==> src/rtl/dz_mdm_scan_if.sv <==
// Modem-status scanner bus: synchronized CO/RI inputs, scan controls and the
// single-entry change-event register seen by the CPU.
interface dz_mdm_scan_if;
    logic [15:0] msr;
    logic        scanEN;
    logic        intEN;
    logic        ackCHG;
    logic        chgVALID;
    logic [2:0]  chgLINE;
    logic        chgCO;
    logic        chgRI;
    logic        chgIRQ;
    logic [2:0]  scanPTR;

    modport master (
        output msr, scanEN, intEN, ackCHG,
        input  chgVALID, chgLINE, chgCO, chgRI, chgIRQ, scanPTR
    );

    modport slave (
        input  msr, scanEN, intEN, ackCHG,
        output chgVALID, chgLINE, chgCO, chgRI, chgIRQ, scanPTR
    );
endinterface

==> src/rtl/dz_mdm_scan.sv <==
// Round-robin modem-status scanner: visits one line every SCANDIV clocks and
// latches the first CO/RI difference against the last reported value.
module dz_mdm_scan #(
    parameter int unsigned SCANDIV = 16
) (
    input  logic         clk,
    input  logic         rst,
    dz_mdm_scan_if.slave bus
);
    localparam int unsigned   TW        = (SCANDIV > 1) ? $clog2(SCANDIV) : 1;
    localparam logic [TW-1:0] TICK_LAST = TW'(SCANDIV - 1);

    typedef enum logic [1:0] {IDLE, SCAN, HOLD} state_t;

    state_t        state_q, state_d;
    logic [15:0]   ref_q, ref_d;
    logic [TW-1:0] tick_q, tick_d;
    logic [2:0]    ptr_q, ptr_d;
    logic          valid_q, valid_d;
    logic [2:0]    line_q, line_d;
    logic          co_q, co_d;
    logic          ri_q, ri_d;
    logic          irq_q, irq_d;

    logic          cur_co, cur_ri, changed, tick_end;

    // CO of line n lives at bit 8+n, RI at bit n.
    assign cur_co   = bus.msr[{1'b1, ptr_q}];
    assign cur_ri   = bus.msr[{1'b0, ptr_q}];
    assign changed  = (cur_co != ref_q[{1'b1, ptr_q}]) || (cur_ri != ref_q[{1'b0, ptr_q}]);
    assign tick_end = (tick_q == TICK_LAST);

    always_comb begin
        state_d = state_q;
        ref_d   = ref_q;
        tick_d  = tick_q;
        ptr_d   = ptr_q;
        valid_d = valid_q;
        line_d  = line_q;
        co_d    = co_q;
        ri_d    = ri_q;
        irq_d   = valid_q & bus.intEN;

        // Disable wins over ack and detection; ref tracks msr so re-enable is quiet.
        if (!bus.scanEN) begin
            state_d = IDLE;
            ref_d   = bus.msr;
            tick_d  = '0;
            ptr_d   = '0;
            valid_d = 1'b0;
        end else begin
            case (state_q)
                IDLE: begin
                    state_d = SCAN;
                    ref_d   = bus.msr;
                    tick_d  = '0;
                    ptr_d   = '0;
                end
                SCAN: begin
                    if (tick_end) begin
                        tick_d = '0;
                        if (changed) begin
                            line_d                = ptr_q;
                            co_d                  = cur_co;
                            ri_d                  = cur_ri;
                            ref_d[{1'b1, ptr_q}]  = cur_co;
                            ref_d[{1'b0, ptr_q}]  = cur_ri;
                            valid_d               = 1'b1;
                            state_d               = HOLD;
                        end else begin
                            ptr_d = ptr_q + 3'd1;
                        end
                    end else begin
                        tick_d = tick_q + 1'b1;
                    end
                end
                HOLD: begin
                    if (bus.ackCHG) begin
                        valid_d = 1'b0;
                        ptr_d   = ptr_q + 3'd1;
                        tick_d  = '0;
                        state_d = SCAN;
                    end
                end
                default: state_d = IDLE;
            endcase
        end
    end

    always_ff @(posedge clk or negedge rst) begin
        if (!rst) begin
            state_q <= IDLE;
            ref_q   <= '0;
            tick_q  <= '0;
            ptr_q   <= '0;
            valid_q <= 1'b0;
            line_q  <= '0;
            co_q    <= 1'b0;
            ri_q    <= 1'b0;
            irq_q   <= 1'b0;
        end else begin
            state_q <= state_d;
            ref_q   <= ref_d;
            tick_q  <= tick_d;
            ptr_q   <= ptr_d;
            valid_q <= valid_d;
            line_q  <= line_d;
            co_q    <= co_d;
            ri_q    <= ri_d;
            irq_q   <= irq_d;
        end
    end

    assign bus.chgVALID = valid_q;
    assign bus.chgLINE  = line_q;
    assign bus.chgCO    = co_q;
    assign bus.chgRI    = ri_q;
    assign bus.chgIRQ   = irq_q;
    assign bus.scanPTR  = ptr_q;
endmodule

==> src/flat_wrapper.sv <==
// flat-port wrapper written by rule: the top's interface ports become plain ports
module dz_mdm_scan_flat 
#(
    parameter int unsigned SCANDIV = 16
)
  (clk, rst, bus_msr, bus_scanEN, bus_intEN, bus_ackCHG, bus_chgVALID, bus_chgLINE, bus_chgCO, bus_chgRI, bus_chgIRQ, bus_scanPTR);
  dz_mdm_scan_if bus_i ();
  input  logic clk;
  input  logic rst;
  input wire logic [$bits(bus_i.msr)-1:0] bus_msr;
  input wire logic [$bits(bus_i.scanEN)-1:0] bus_scanEN;
  input wire logic [$bits(bus_i.intEN)-1:0] bus_intEN;
  input wire logic [$bits(bus_i.ackCHG)-1:0] bus_ackCHG;
  output wire logic [$bits(bus_i.chgVALID)-1:0] bus_chgVALID;
  output wire logic [$bits(bus_i.chgLINE)-1:0] bus_chgLINE;
  output wire logic [$bits(bus_i.chgCO)-1:0] bus_chgCO;
  output wire logic [$bits(bus_i.chgRI)-1:0] bus_chgRI;
  output wire logic [$bits(bus_i.chgIRQ)-1:0] bus_chgIRQ;
  output wire logic [$bits(bus_i.scanPTR)-1:0] bus_scanPTR;
  assign bus_i.msr = bus_msr;
  assign bus_i.scanEN = bus_scanEN;
  assign bus_i.intEN = bus_intEN;
  assign bus_i.ackCHG = bus_ackCHG;
  assign bus_chgVALID = bus_i.chgVALID;
  assign bus_chgLINE = bus_i.chgLINE;
  assign bus_chgCO = bus_i.chgCO;
  assign bus_chgRI = bus_i.chgRI;
  assign bus_chgIRQ = bus_i.chgIRQ;
  assign bus_scanPTR = bus_i.scanPTR;
  dz_mdm_scan #(.SCANDIV(SCANDIV)) u_core (.clk(clk), .rst(rst), .bus(bus_i));
endmodule
==> config.mk <==
export PLATFORM = asap7
export DESIGN_NAME = dz_mdm_scan_flat
export DESIGN_NICKNAME = d
export VERILOG_FILES = /design/src/rtl/dz_mdm_scan_if.sv /design/src/rtl/dz_mdm_scan.sv /design/src/flat_wrapper.sv
export SDC_FILE = /design/constraint.sdc
export NUM_CORES = 1
export LEC_CHECK = 0
export ABC_AREA = 0
export BUFFER_PORTS_ARGS = -buffer_cell BUFx2_ASAP7_75t_R
export CORE_AREA = 3 3 11.3 11.5
export CORNER = WC
export CTS_CLUSTER_DIAMETER = 30
export DETAILED_ROUTE_END_ITERATION = 10
export DIE_AREA = 0 0 14.3 14.5
export PLACE_DENSITY = 0.77
export SYNTH_ARGS = -nofsm -noshare
export SYNTH_HDL_FRONTEND = slang
export SYNTH_SLANG_ARGS = --single-unit
==> constraint.sdc <==
# times in ps, capacitances in fF
create_clock -name clk -period 790 [get_ports clk]
set_clock_uncertainty 15 [all_clocks]
set_input_delay 158 -clock clk [delete_from_list [all_inputs] [get_ports clk]]
set_output_delay 158 -clock clk [all_outputs]
set_load 2 [all_outputs]
==> results of run 1 <==
-- power by group through the flow --
stage	Sequential, µW	Combinational (µW)	Clock [µW]
after floorplan	36.9	37.8	0
after global placement	37.7	40.6	0
after detailed placement	37.8	41.0	0
after CTS	36.9	41.1	23.9
after global routing	37.2	43.4	25.3
final	36.9	41.2	23.6
-- registers in the layout, summed over array words and instances, names as in the netlist --
name and flops:
u_core.state_q 2, u_core.ref_q 16, u_core.bus.chgRI 1, u_core.bus.chgIRQ 1, u_core.bus.scanPTR 3, u_core.bus.chgLINE 3
u_core.bus.chgCO 1, u_core.tick_q 4, u_core.bus.chgVALID 1
-- path summary, 6_finish.rpt --
path,slack [ps],cells past startpoint,to
min,67,1,u_core.bus.chgCO
max,80,9,u_core.ref_q[14]
max in group asynchronous,603,1,u_core.bus.scanPTR[2]
min in group asynchronous,96,1,u_core.ref_q[14]
max reg2reg,80,9,u_core.ref_q[14]
min reg2reg,67,1,u_core.bus.chgCO
-- per-layer routing --
layer	vias up	GRT usage	share of wire
M1	975	-	-
M2	1401	0.0985	0.37
M3	171	0.0885	0.48
M4	26	0.0142	0.11
M5	0	0.0135	0.042
M6	0	0	0
M7	-	0	0
-- cells by family (layout without fill, tap and decap cells) --
family          after synthesis  count (layout)  synth area share
simple gates                 91              91             0.247
xor+xnor                      3               3            0.0148
compound gates               79              79             0.272
flops                        32              32             0.362
other cells                   1              32           0.00130
buf+inv                      52              74             0.103
-- synthesized netlist by cell type --
| master | number | share of area |
|---|---|---|
| DFFASRHQNx1 | 32 | 0.36 |
| INVx1 | 28 | 0.037 |
| AO21x1 | 22 | 0.057 |
| NAND2x1 | 21 | 0.055 |
| AND2x2 | 16 | 0.042 |
| OA211x2 | 14 | 0.049 |
| BUFx2 | 13 | 0.028 |
| NOR2x1 | 13 | 0.034 |
| AND4x1 | 10 | 0.030 |
| OR3x1 | 10 | 0.026 |
| AND3x1 | 9 | 0.023 |
| AO22x1 | 9 | 0.035 |
| AOI22x1 | 6 | 0.026 |
| OR4x1 | 6 | 0.018 |
| AOI21x1 | 5 | 0.017 |
| BUFx6f | 5 | 0.022 |
| OA21x2 | 5 | 0.015 |
| AO221x1 | 4 | 0.017 |
| AO32x1 | 4 | 0.014 |
| OAI21x1 | 4 | 0.014 |
| OR2x2 | 4 | 0.010 |
| AO22x2 | 2 | 0.0087 |
| BUFx3 | 2 | 0.0052 |
| OA22x2 | 2 | 0.0087 |
| XOR2x2 | 2 | 0.0096 |
| AOI211x1 | 1 | 0.0052 |
| BUFx4f | 1 | 0.0035 |
| INVx2 | 1 | 0.0017 |
| INVx3 | 1 | 0.0022 |
| INVx6 | 1 | 0.0035 |
| NOR2x2 | 1 | 0.0043 |
| OAI22x1 | 1 | 0.0043 |
| OR5x1 | 1 | 0.0035 |
| TIEHIx1 | 1 | 0.0013 |
| XNOR2x1 | 1 | 0.0052 |
-- metrics by stage --
stage	setup WS (ps)	util	instances
floorplan	195	-	289
global placement	104	0.558	364
detailed placement	88.9	0.558	364
CTS	81.6	0.568	371
global route	52.7	0.568	371
finish	79.6	0.568	371
-- final cells by class --
| cell class | instances | area, µm² | share of cell area |
|---|---|---|---|
| tap | 60 | 1.75 | 0.0460 |
| clock buffer | 7 | 0.714 | 0.0188 |
| tie | 32 | 1.40 | 0.0368 |
| sequential | 32 | 12.1 | 0.319 |
| multi-input combinational | 173 | 17.9 | 0.471 |
| timing repair buffer | 36 | 2.67 | 0.0701 |
| inverter | 31 | 1.47 | 0.0387 |
==> impl_metrics.ini, run 1 <==
[outcome]
outcome = finished clean

[timing]
rsz0062_at_grt = no
max_slew.worst_pin.slew_ps = 219
hold_viol_final = 0
setup_viol = 0
period_share = 0.899
drv_slew = 0
whs_ps = 67.3
slew_headroom = 0.316
fmax_ghz = 1.41
tns_ps = 0
period_minus_slack_ps = 710

[clock_network]
clk_path_buf_depth = 2
cts_tree = built
htreeDepth = 2
holdBufCountCts = 0
cts_inserted_buffers = 5
cts_sinks = 32
root_buffer = BUFx2
path_clk_slew_ps = 46
postCtsSetupBuffers = 0
clk_latency_ps = 75
post_cts_resized = 0

[drt]
post_drt_wl_per_cell_um = 2.06
m3_length_um = 369
drcViolationCount = 0
wl_m2_um = 280
drt_iter0_markers = 136
first_pass_iters = 4
vias = 2573
routed_via_density = 6.94
finalWirelength_um = 764
wl_m4_um = 81
final_antenna_net_count = 0

[setup_path]
crit_start = u_core.bus.scanPTR[2]
crit_arrival_ps = 744
crit_path_max_fanout = 16
cp.buffers_inverters = 2
end_kind = register
crit_family = simple AND/OR/NAND/NOR gates
critPathLaunchType = register
critPathKind = reg2reg
reg2reg_from = u_core.bus.scanPTR[2]
cpPeakStageDelay_ps = 143
crit_slowest_cell = DFFASRHQNx1
cp_cell_sequence = BUFx2, NAND2x1, NOR2x1, OR5x1, XNOR2x1, NAND2x1, BUFx2, AO21x1, AO22x1
crit_required_ps = 824

[floorplanning]
row_count = 30
die-width_um = 14.3
core_area_um2 = 66.9
die_y_um = 14.5
io_pins = 31
fp.dieArea_um2 = 207
start_util = 0.501

[pwr]
switchingPower_uw = 39.4
power.leakage_uw = 0.371
ir_drop_v = 0.000697
p_int_uw = 62.0
seqPwrFrac = 0.363
combinationalPowerShare = 0.405
switching_share = 0.387
total_power_uw = 102
powerDensity_mw_per_mm2 = 2680
clkPwrFrac = 0.232

[worst_hold_path]
hp-start = u_core.bus.chgCO
hp-class = reg2reg

[synth]
syn_area_per_cell_um2 = 0.130
mappedNetlistArea_um2 = 33.5
synth.distinct_cells = 35
yosysSeqAreaShare = 0.362
syn_inst = 258
ys_ff_latch = 32
yosys_warnings = 1

[grt]
grt_max_degree = 33
grt_use_total = 0.0445
grt.overflow.total = 0
grt_pass1_vias = 2346
grt_first_pass_wirelength_mm = 1.21

[flow_run]
maxCapViolations = 0

[cells_and_area]
final_net_count = 332
drive_gt1_frac = 0.296
final_cell_mix = 40 x BUFx2, 32 x DFFASRHQNx1, 32 x TIEHIx1, 28 x INVx1, 22 x AO21x1
num_antenna_cells = 0
fillCellCount = 398
area_growth_pct = 13.5
layout.cells.most_common = BUFx2
postLayoutCellArea_um2 = 38.0

[place]
dp_hpwl_um = 600
place_congestion = 0.577
io_buffers = 30
placed_area_um2 = 37.3
Note: power is estimated with default switching activity, not from simulation.
==> run 2, diff against run 1 <==
--- a/config.mk
+++ b/config.mk
@@ -6,9 +6,11 @@
 export NUM_CORES = 1
 export LEC_CHECK = 0
 export ABC_AREA = 0
+export ABC_CLOCK_PERIOD_IN_PS = 790
 export BUFFER_PORTS_ARGS = -buffer_cell BUFx2_ASAP7_75t_R
 export CORE_AREA = 3 3 11.3 11.5
 export CORNER = WC
+export CTS_BUF_LIST = BUFx4_ASAP7_75t_R
 export CTS_CLUSTER_DIAMETER = 30
 export DETAILED_ROUTE_END_ITERATION = 10
 export DIE_AREA = 0 0 14.3 14.5
==> run 2 against run 1 <==
Combinational power barely moved. Non-clock buffer count did not move. Utilization fell by 0.13 points. Critical path type unchanged. Total power decreased by 1.8%. Routed wire length down 0.26%. First-iteration DRC count up 8.8%. Critical path depth unchanged. Largest cell class unchanged. Sequential cell count did not move. Sequential share of layout area rose by 0.074 points.
==> impl_metrics.ini, run 2 (synthesis gave the netlist of run 1 again) <==
[clock_network]
cts_tree = built
path_clk_slew_ps = 31
clk_path_buf_depth = 2
root_buffer = BUFx4
holdBufCountCts = 0
cts_sinks = 32
cts_inserted_buffers = 5
clk_latency_ps = 78
htreeDepth = 2
post_cts_resized = 0
postCtsSetupBuffers = 0

[cells_and_area]
reg_top3 = u_core.ref_q: 16 flops, u_core.tick_q: 4 flops
final_net_count = 332
area_growth_pct = 13.2
largest_register = u_core.ref_q
num_antenna_cells = 0
fillCellCount = 396
layout.cells.most_common = BUFx2
drive_gt1_frac = 0.296
final_cell_mix = 35 x BUFx2, 32 x DFFASRHQNx1, 32 x TIEHIx1, 28 x INVx1, 22 x AO21x1
largest_register_ffs = 16

[timing]
period_share = 0.896
tns_ps = 0
max_slew.worst_pin.slew_ps = 224
hold_viol_final = 0
fmax_ghz = 1.41
rsz0062_at_grt = no
setup_viol = 0
drv_slew = 0
period_minus_slack_ps = 708
setup_ws_ps = 82.5
slew_headroom = 0.300

[pwr]
powerDensity_mw_per_mm2 = 2630
ir_drop_v = 0.000723
power.leakage_uw = 0.370

[setup_path]
critPathKind = reg2reg
crit_start = u_core.bus.scanPTR[2]
critPathLaunchType = register
crit_end = u_core.ref_q[14]
crit_required_ps = 825
crit_path_max_fanout = 16
rrSetupSlack_ps = 82
reg2reg_from = u_core.bus.scanPTR[2]
crit_arrival_ps = 743
reg2reg_depth = 9
end_kind = register
r2r_end = u_core.ref_q[14]

[flow_run]
maxCapViolations = 0

[outcome]
outcome = finished clean

[floorplanning]
start_util = 0.501
fp.dieArea_um2 = 207
die-width_um = 14.3
die_y_um = 14.5
core_area_um2 = 66.9
row_count = 30
io_pins = 31

[worst_hold_path]
hp-start = u_core.bus.chgCO
hp-class = reg2reg

[drt]
drt_iter0_markers = 148
first_pass_iters = 4
wl_m4_um = 73
m3_length_um = 371
post_drt_wl_per_cell_um = 2.05
final_antenna_net_count = 0
finalWirelength_um = 762
routed_via_density = 6.89
vias = 2555
drcViolationCount = 0
wl_m2_um = 285

[grt]
grt_use_total = 0.0446
grt_first_pass_wirelength_mm = 1.21
grt_max_degree = 33
grt_pass1_vias = 2340
grt.overflow.total = 0

[place]
dp_hpwl_um = 600
post-place-ws_ps = 88.9
io_buffers = 30
place_congestion = 0.577
[run 2: area by class of cell]
| cell class | instances | area (µm²) | area share |
|---|---|---|---|
| flip-flops and latches | 32 | 12.1 | 0.320 |
| multi-input cells | 173 | 17.9 | 0.472 |
| clock inverters | 2 | 0.117 | 0.00307 |
| well taps | 60 | 1.75 | 0.0461 |
| inverters | 31 | 1.47 | 0.0388 |
| clock buffers | 5 | 0.510 | 0.0134 |
| repair buffers | 36 | 2.67 | 0.0703 |
| tie cells | 32 | 1.40 | 0.0369 |
[run 2: metrics by stage]
step | power (µW) | area, µm² | hold slack [ps] | instances | utilization
2_1_floorplan | 74.7 | 34.9 | 64.1 | 289 | -
3_3_place_gp | 78.3 | 37.3 | 67.7 | 364 | 0.558
3_5_place_dp | 78.7 | 37.3 | 68.5 | 364 | 0.558
4_1_cts | 100 | 38.0 | 68.4 | 371 | 0.567
5_1_grt | 104 | 38.0 | 71.1 | 371 | 0.567
6_report | 100 | 38.0 | 68.5 | 371 | 0.567
[run 2: critical path, stage by stage (launching register included)]
cell and delay (ps):
DFFASRHQNx1 138, BUFx2 72, NAND2x1 46, NOR2x1 24, OR5x1 90, XNOR2x1 49, NAND2x1 97, BUFx2 76
AO21x1 34, AO22x1 36
[run 2: power by group]
group	switching [µW]	internal, µW	leakage [µW]
clock	12.3	9.45	0.00967
combinational	23.8	17.2	0.285
sequential	3.66	33.3	0.0756
total	39.7	59.9	0.370
[run 2: per-layer routing]
metal  track usage  share of wire
M3          0.0878           0.49
M6               0              0
M5          0.0140          0.041
M7               0              0
M4          0.0142          0.096
M2          0.0993           0.37
[run 2: how the worst min path moves through the flow]
| stage | end | slack (ps) | cells past startpoint |
|---|---|---|---|
| after global placement | u_core.bus.chgCO | 68 | 1 |
| after floorplan | u_core.bus.chgCO | 64 | 1 |
| after detailed placement | u_core.bus.chgCO | 69 | 1 |
| after global routing | u_core.bus.chgCO | 71 | 1 |
| final | u_core.bus.chgCO | 68 | 1 |
| after CTS | u_core.bus.chgCO | 68 | 1 |
